[config.mk]
export PLATFORM = asap7
export DESIGN_NAME = ex_hazard_ctrl
export DESIGN_NICKNAME = d
export VERILOG_FILES = /design/src/rtl/ex_hazard_ctrl.sv
export SDC_FILE = /design/constraint.sdc
export NUM_CORES = 1
export LEC_CHECK = 0
export BUFFER_PORTS_ARGS = -buffer_cell BUFx2_ASAP7_75t_R
export CAP_MARGIN = 20
export CORE_MARGIN = 1
export CORE_UTILIZATION = 44
export CORNER = TC
export CTS_CLUSTER_DIAMETER = 8
export CTS_CLUSTER_SIZE = 12
export DETAILED_ROUTE_END_ITERATION = 16
export PLACE_DENSITY = 0.76
export SLEW_MARGIN = 20
export SYNTH_ARGS = -nofsm -noshare
export SYNTH_HDL_FRONTEND = slang
export SYNTH_SLANG_ARGS = --single-unit
[constraint.sdc]
# times in ps, capacitances in fF
create_clock -name clk -period 285 [get_ports clk]
set_clock_uncertainty 10 [all_clocks]
set_input_delay 57 -clock clk [delete_from_list [all_inputs] [get_ports clk]]
set_output_delay 57 -clock clk [all_outputs]
set_load 1 [all_outputs]
[src/rtl/ex_hazard_ctrl.sv]
// ex_hazard_ctrl: hazard and sequencing controller for the ID/EX pipeline register
// and the EX-stage datapath.
//  - Detects load-use hazards and inserts one bubble.
//  - Sequences multi-cycle MULT/DIV ops, which occupy EX for MD_LAT cycles.
//  - Flushes IF/ID on a taken branch.
//  - Produces EX operand forwarding selects.
// Optional feature: define HAZARD_STATS_EN to add free-running stall counters
// (lu_stall_cnt_o, md_stall_cnt_o).
module ex_hazard_ctrl #(
    parameter logic [5:0] MULT_OP = 6'h18,
    parameter logic [5:0] DIV_OP  = 6'h1A,
    parameter int         MD_LAT  = 8
) (
    input  logic       clk,
    input  logic       reset,
    input  logic       valid_id_i,
    input  logic [4:0] rs_id_i,
    input  logic [4:0] rt_id_i,
    input  logic       branch_taken_i,
    input  logic       valid_ex_i,
    input  logic       mem_to_reg_ex_i,
    input  logic [5:0] alu_op_ex_i,
    input  logic [4:0] rs_ex_i,
    input  logic [4:0] rt_ex_i,
    input  logic [4:0] dst_ex_i,
    input  logic       reg_wr_mem_i,
    input  logic [4:0] dst_mem_i,
    input  logic       reg_wr_wb_i,
    input  logic [4:0] dst_wb_i,
    output logic       stall_if_o,
    output logic       stall_id_o,
    output logic       stall_ex_o,
    output logic       clr_ex_o,
    output logic       flush_id_o,
    output logic [1:0] fwd_a_o,
    output logic [1:0] fwd_b_o,
    output logic       md_busy_o,
    output logic       md_done_o
`ifdef HAZARD_STATS_EN
    ,
    output logic [31:0] lu_stall_cnt_o,
    output logic [31:0] md_stall_cnt_o
`endif
);

    // The first EX cycle is spent in IDLE and the last in DONE, so BUSY covers MD_LAT-2
    // cycles. The counter therefore starts at MD_LAT-3 and counts down to 0.
    localparam logic [7:0] MD_INIT = 8'(MD_LAT - 3);

    typedef enum logic [1:0] {
        ST_IDLE = 2'd0,
        ST_BUSY = 2'd1,
        ST_DONE = 2'd2
    } md_state_t;

    md_state_t  r_state;
    logic [7:0] r_cnt;

    logic w_is_md_op;
    logic w_md_start;
    logic w_md_stall;
    logic w_load_use;

    assign w_is_md_op = (alu_op_ex_i == MULT_OP) || (alu_op_ex_i == DIV_OP);
    // Only IDLE can launch an op, so the MD op still sitting in EX during DONE is not
    // picked up a second time.
    assign w_md_start = (r_state == ST_IDLE) && valid_ex_i && w_is_md_op;
    assign w_md_stall = w_md_start || (r_state == ST_BUSY);
    assign w_load_use = valid_ex_i && mem_to_reg_ex_i && (dst_ex_i != 5'd0) && valid_id_i &&
                        ((dst_ex_i == rs_id_i) || (dst_ex_i == rt_id_i));

    // MULT/DIV occupancy sequencer; reset aborts any op in flight.
    always_ff @(posedge clk or posedge reset) begin
        if (reset) begin
            r_state <= ST_IDLE;
            r_cnt   <= 8'd0;
        end else begin
            case (r_state)
                ST_IDLE: begin
                    if (w_md_start) begin
                        r_state <= ST_BUSY;
                        r_cnt   <= MD_INIT;
                    end
                end
                ST_BUSY: begin
                    if (r_cnt == 8'd0) begin
                        r_state <= ST_DONE;
                    end else begin
                        r_cnt <= r_cnt - 8'd1;
                    end
                end
                ST_DONE: r_state <= ST_IDLE;
                default: r_state <= ST_IDLE;
            endcase
        end
    end

    // Stall/flush priority (MD > load-use > branch) and operand forwarding (MEM over WB);
    // every output is held at 0 while reset is high.
    always_comb begin
        stall_if_o = 1'b0;
        stall_id_o = 1'b0;
        stall_ex_o = 1'b0;
        clr_ex_o   = 1'b0;
        flush_id_o = 1'b0;
        fwd_a_o    = 2'b00;
        fwd_b_o    = 2'b00;
        md_busy_o  = 1'b0;
        md_done_o  = 1'b0;
        if (!reset) begin
            md_busy_o = (r_state != ST_IDLE);
            md_done_o = (r_state == ST_DONE);
            if (w_md_stall) begin
                stall_if_o = 1'b1;
                stall_id_o = 1'b1;
                stall_ex_o = 1'b1;
            end else if (w_load_use) begin
                stall_if_o = 1'b1;
                stall_id_o = 1'b1;
                clr_ex_o   = 1'b1;
            end else if (branch_taken_i) begin
                flush_id_o = 1'b1;
            end

            if (reg_wr_mem_i && (dst_mem_i != 5'd0) && (dst_mem_i == rs_ex_i)) begin
                fwd_a_o = 2'b10;
            end else if (reg_wr_wb_i && (dst_wb_i != 5'd0) && (dst_wb_i == rs_ex_i)) begin
                fwd_a_o = 2'b01;
            end

            if (reg_wr_mem_i && (dst_mem_i != 5'd0) && (dst_mem_i == rt_ex_i)) begin
                fwd_b_o = 2'b10;
            end else if (reg_wr_wb_i && (dst_wb_i != 5'd0) && (dst_wb_i == rt_ex_i)) begin
                fwd_b_o = 2'b01;
            end
        end
    end

`ifdef HAZARD_STATS_EN
    logic [31:0] r_lu_cnt;
    logic [31:0] r_md_cnt;

    // Cycle counters for load-use (counted even when masked by an MD stall) and MD stalls.
    always_ff @(posedge clk or posedge reset) begin
        if (reset) begin
            r_lu_cnt <= 32'd0;
            r_md_cnt <= 32'd0;
        end else begin
            if (w_load_use) r_lu_cnt <= r_lu_cnt + 32'd1;
            if (w_md_stall) r_md_cnt <= r_md_cnt + 32'd1;
        end
    end

    assign lu_stall_cnt_o = r_lu_cnt;
    assign md_stall_cnt_o = r_md_cnt;
`endif

endmodule

==> run metrics, run 1 <==
outcome=complete, but fails checks; failing checks=negative setup slack; Core ar.=35.93 um2; Synthesis Warnings=1; crit path launch type=register; Worst R2R Path Depth=4; clock sink total=10; Syn-to-layout area delta=49.20%; WL per Instance=1.714 um; Max FO, Critical Path=5; Initial DRC Count=52; P per Cell Area=11240 mW/mm2; FF+latch count, synth=10; gpl congestion=0.5430; Crit Path Category=register to primary output; setup violators final=4; Clk Latency, worst-skew pair=39 ps; r2r setup slk=27 ps; Comb pwr share=63.8%; Largest delay share family, worst path=flip-flops; FMAX=3.441 GHz; internal power=0.1672 mW; number of port buffers=58; final setup TNS=-15.98 ps; CP max stage delay=72 ps; Setup WS pre-CTS=-11.30 ps; antenna cells=0; vias post-DR=1460; hold_buf cts=0; Pleak=19.04 nW; clock root buffer=BUFx2; CP required=218 ps; CTS tree=done; vias in the first global route=1482; final WL=408 um; most common flop cell mapped by yosys=DFFASRHQNx1; HP Class=input pin to asynchronous set/reset pin; Clock power frac=8.7%; wire length on M2=139 um; clock slew at reported path FFs=18 ps; crit path cell chain=AND4x2 > AO21x1 > OA21x2 > BUFx3; Die ar.=65.82 um2; Synth Cell Area=16.45 um2; GR Overflow Total=0; Nets=245; multi-input logic area=12.31 um2; Yosys cell types=31; sequential power share=27.6%; syn avg cell area=0.1406 um2; crit path buf inv count=1; Die Y=8.113 um; Final ANT Viol Nets=0; starting density of the core=45.78%; Longest Clk Path Bufs=2; largest net degree at the start of global routing=17; Slowest-stage cell, CP=DFFASRHQNx1; Die Wd=8.113 um; Slew @ Worst Pin=59.19 ps; Crit. End Element=primary output; asr flop ratio synth=100.0%; placed cell areas=22.89 um2; first drt pass iteration count=3; Fin Hold WS=34.21 ps; FF+latch area=3.791 um2; reg2reg end=r_cnt[3]; crit share post-route=102.0%; # rows=22; worst setup margin=-5.602 ps; final instance area=24.54 um2; Sw Share=39.36%; vias per inst=6.134; io pins=60; final hold violations=0; number of max-cap violations=0; sequential-to-total area share from yosys stat=23.05%; peak supply drop=4.160 mV; origin of the critical flop-to-flop path=r_cnt[1]; Switch Pwr=0.1085 mW; H-tree depth=1; clock period minus worst slack=290.6 ps; Total Routing Usage GR=7.982%; Post-Syn Instances=117; final max-slew violation count=0; DRC=0; M3 wire length=185 um; fillers=162; worst path arrival time=224 ps; RSZ-0062 raised after global routing=true; Slew Limit Headroom=81.50%; hpwl dp=346.8 um; DR WL M4=53 um; share of cells above drive strength 1=63.40%; total CTS buffers=3; first-pass GRT wire length=670 um
[synthesized netlist by cell type, drive strengths merged (2+ instances only)]
cell       count  area share, %
NOR2           5            2.7
AO21           2            1.2
AOI221         2            2.5
OR4            2            1.2
AND2           6            3.2
OR3            3            1.6
INV           13            3.5
AND5           3            2.1
AND4          10            6.6
DFFASRHQN     10             23
OR5            3            2.1
AO221          2            2.0
XNOR2         20             20
NAND2          4            2.1
XOR2          11             11
AOI22          2            1.8
OA21           3            1.9
AND3           6            3.2
[metal layers]
metal | vias up | share of wire (%) | track usage [%]
M1 | 566 | - | -
M2 | 744 | 34 | 15.90
M3 | 113 | 45 | 14.91
M4 | 35 | 13 | 4.120
M5 | 2 | 6.9 | 4.587
M6 | 0 | 0 | 0
M7 | - | 0 | 0
[final cells by class]
type	instances	share of cell area, %
Sequential cell	10	15.45
Multi-Input combinational cell	92	50.15
Tie cell	10	1.783
Clock buffer	3	0.8913
Inverter	13	2.436
Timing Repair Buffer	66	24.06
Tap cell	44	5.229
[worst register-to-register path, delay by kind of cell, from the launching register on]
| family | cells | stage delay [ps] |
|---|---|---|
| and+or+nand+nor | 2 | 82 |
| AOI/OAI and AO/OA | 2 | 79 |
| DFF | 1 | 70 |
[worst max path at each step]
stage | startpoint | to | slack [ps] | cells after the start
6_report | r_state[1] | stall_id_o | -6 | 4
5_1_grt | r_state[1] | stall_id_o | -13 | 4
3_5_place_dp | dst_ex_i[2] | clr_ex_o | -11 | 6
2_1_floorplan | dst_ex_i[1] | stall_if_o | 23 | 5
4_1_cts | r_state[1] | flush_id_o | -6 | 4
3_3_place_gp | dst_ex_i[2] | clr_ex_o | -11 | 6
[power groups by stage]
stage,Clock (mW),Sequential [mW],Combinational (mW)
floorplan,0,0.0784,0.119
global placement,0,0.0764,0.166
detailed placement,0,0.0768,0.168
CTS,0.0244,0.0763,0.173
global route,0.0262,0.0774,0.183
finish,0.0239,0.0760,0.176
[sequential cells by signal, indices dropped and copies added (netlist names)]
signal,cells
r_cnt,8
r_state,2
[layout by cell type (no fill, tap or decap), drive strengths merged]
master and count:
OA21 3, NOR3 1, AO222 1, XOR2 11
XNOR2 20, BUF 69, AOI221 2, OAI21 1
AO211 1, DFFASRHQN 10, AOI22 2, AO21 2
NOR2 5, TIEHI 10, NAND3 1, AO221 2
AND2 6, AND3 6, AOI211 1, OR5 3
AO32 1, NAND2 4, OR4 2, INV 13
OR3 3, AOI21 1, AND5 3, AND4 10
[per-stage QoR]
| step | total power [mW] | util (%) | std cells |
|---|---|---|---|
| 3_3_place_gp | 0.2421 | 63.72 | 234 |
| 4_1_cts | 0.2741 | 66.76 | 238 |
| 5_1_grt | 0.2864 | 68.30 | 238 |
| 3_5_place_dp | 0.2451 | 63.72 | 234 |
| 6_report | 0.2758 | 68.30 | 238 |
| 2_1_floorplan | 0.1977 | - | 126 |
[cells by family (layout without fill, tap and decap cells)]
group / after synthesis / count (layout) / synth area share, %
AOI/OAI and AO/OA: 17 / 17 / 14.89
xor gates and xnor gates: 31 / 31 / 30.23
buffers and inverters: 14 / 82 / 3.989
DFF: 10 / 10 / 23.05
other: 1 / 10 / 0.2660
and+or+nand+nor: 44 / 44 / 27.57
[repair_timing]
action / 4_1_cts / 5_1_grt
resized for setup: 26 / 16
setup buffers: 1 / 0
setup endpoints to repair: 6 / 7
pin swaps: 18 / 19
Note: power is estimated with default switching activity, not from simulation.
==> run 2, diff against run 1 <==
PLACE_DENSITY = 0.74   (was 0.76)
==> run 2 against run 1 <==
  * The run still ends with negative setup slack unresolved
  * Sequential power about the same
  * Die area unchanged
  * Sequential cell count unchanged
  * Hold slack lost 2.4 ps
  * Fmax is 1.7% lower
  * First-iteration DRC count is 50% lower
  * Combinational power barely moved
  * Power increased by 3.7%
  * Wire length down 0.74%
  * Cell area fell by 1.6%
  * Clock power is 54% higher
  * Worst setup slack worse by 5.1 ps
  * Critical path type unchanged
  * Critical endpoint unchanged
==> run metrics, run 2 (synthesis gave the netlist of run 1 again) <==
DP Cell Count=234 (unchanged); final hold violations=0 (unchanged); Clk Latency, worst-skew pair=40 ps (about the same); Initial DRC Count=26 (-50%); hpwl dp=351.5 um (+1.4%); Crit. End Element=primary output; FMAX=3.381 GHz (-1.7%); setup violators final=5 (+1); Crit Path Category=register to primary output; Die Y=8.113 um (unchanged); P per Cell Area=11840 mW/mm2 (+5.4%); RSZ-0062 raised after global routing=true; final max-slew violation count=0 (unchanged); crit share post-route=103.8% (+1.8 points); M3 wire length=192 um (+3.8%); total power draw=0.2859 mW (+3.7%); placed cell areas=22.89 um2 (unchanged); CP required=218 ps (about the same); Die Wd=8.113 um (unchanged); Worst Setup EP=stall_id_o; largest net degree at the start of global routing=17 (unchanged); Longest Clk Path Bufs=2 (unchanged); Slew @ Worst Pin=57.19 ps (-2.004 ps); number of max-cap violations=0 (unchanged); commonest non-fill, non-tap cell in the layout=BUFx2; Pleak=18.26 nW (-4.1%); r2r setup slk=28 ps (about the same); first-pass GRT wire length=657 um (-1.9%); peak supply drop=4.418 mV (+6.2%); reg2reg end=r_cnt[3]; H-tree depth=1 (unchanged); # rows=22 (unchanged); Total Routing Usage GR=7.832% (-0.15 points); clock root buffer=BUFx2; registers with the most flip-flops=r_cnt x8, r_state x2; first drt pass iteration count=2 (-1); CTS tree=done; Largest register FFs=8 (unchanged); Die ar.=65.82 um2 (unchanged); clock period minus worst slack=295.7 ps (+5.126 ps); origin of the critical flop-to-flop path=r_cnt[1]; Syn-to-layout area delta=46.81%; worst setup margin=-10.73 ps (-5.126 ps); DRC=0 (unchanged); clock slew at reported path FFs=20 ps (+2 ps); share of cells above drive strength 1=63.78% (+0.37 points); Setup WS pre-CTS=-12.50 ps (-1.195 ps); vias per inst=5.996 (-2.3%); DR WL M4=43 um (-19%); final WL=405 um (-0.74%); failing checks=negative setup slack; final setup TNS=-39.98 ps (-24.01 ps); gpl congestion=0.5676 (+4.5%); Final ANT Viol Nets=0 (unchanged); HP Class=input pin to asynchronous set/reset pin; Core ar.=35.93 um2 (unchanged); Slew Limit Headroom=82.13% (+0.63 points); Worst R2R Path Depth=4 (unchanged); final instance area=24.14 um2 (-1.6%); Max FO, Critical Path=5 (unchanged); crit path launch type=register; most frequent cells in the layout=BUFx2 (45), BUFx3 (22), XNOR2x2 (20); io pins=60 (unchanged); starting density of the core=45.78% (unchanged); clock sink total=10 (unchanged); worst path arrival time=229 ps (+5 ps); GR Overflow Total=0 (unchanged); outcome=complete, but fails checks; total CTS buffers=3 (unchanged); antenna cells=0 (unchanged); Top reg by flops=r_cnt; wire length on M2=137 um (-1.4%); number of port buffers=58 (unchanged); WL per Instance=1.688 um (-1.6%); Final Non-Filler Cells=240 (+0.84%); vias in the first global route=1485 (+0.20%); Nets=246 (+0.41%); vias post-DR=1439 (-1.4%); crit path launch=r_state[1]
run 2: cell types whose count changed in the layout (fill, tap and decap cells not counted):
cell / delta
BUFx12f: -2
BUFx6f: -4
BUFx8: +1
BUFx3: -1
BUFx2: +7
BUFx4f: +1
run 2: final cells by class:
type | count | area [um2]
clock buffers | 4 | 0.3937
fillers | 192 | 11.78
inverters | 13 | 0.5978
multi-input cells | 92 | 12.31
flip-flops and latches | 10 | 3.791
well taps | 44 | 1.283
tie cells | 10 | 0.4374
repair buffers | 67 | 5.336
run 2: what timing repair did:
item | CTS | global route
hold buffers | 0 | 0
gates resized for setup | 16 | 6
setup endpoints to repair | 6 | 7
setup buffers | 1 | 1
pin swaps | 19 | 9
run 2: how the worst min path moves through the flow:
stage,cells past startpoint,slack [ps],to
after CTS,3,32,r_state[1]
after floorplan,1,41,r_cnt[0]
after global placement,1,47,r_cnt[7]
after global routing,3,33,r_cnt[6]
after detailed placement,1,48,r_cnt[7]
final,3,32,r_state[1]
run 2: metrics by stage:
stage	utilization [%]	hold WS, ps
after floorplan	-	40.57
after global placement	63.72	47.36
after detailed placement	63.72	47.60
after CTS	66.64	31.97
after global routing	67.21	32.69
final	67.21	31.84
run 2: power by group:
part | leakage, nW | internal [mW] | switching [mW]
Clock | 0.443 | 0.0224 | 0.0145
Sequential | 1.66 | 0.0610 | 0.0153
Combinational | 16.2 | 0.0927 | 0.0799
run 2: critical path, stage by stage, from the launching register on:
cell	delay [ps]
DFFASRHQNx1	74
AND4x2	47
AO21x1	23
OA21x2	25
BUFx3	18
run 2: metal layers:
| metal | track usage, % | vias to the layer above | share of wire (%) |
|---|---|---|---|
| M5 | 4.194 | 0 | 8.1 |
| M3 | 15.35 | 100 | 47 |
| M6 | 0 | 0 | 0 |
| M4 | 4.370 | 32 | 11 |
| M1 | - | 569 | - |
| M7 | 0 | - | 0 |
| M2 | 14.75 | 738 | 34 |
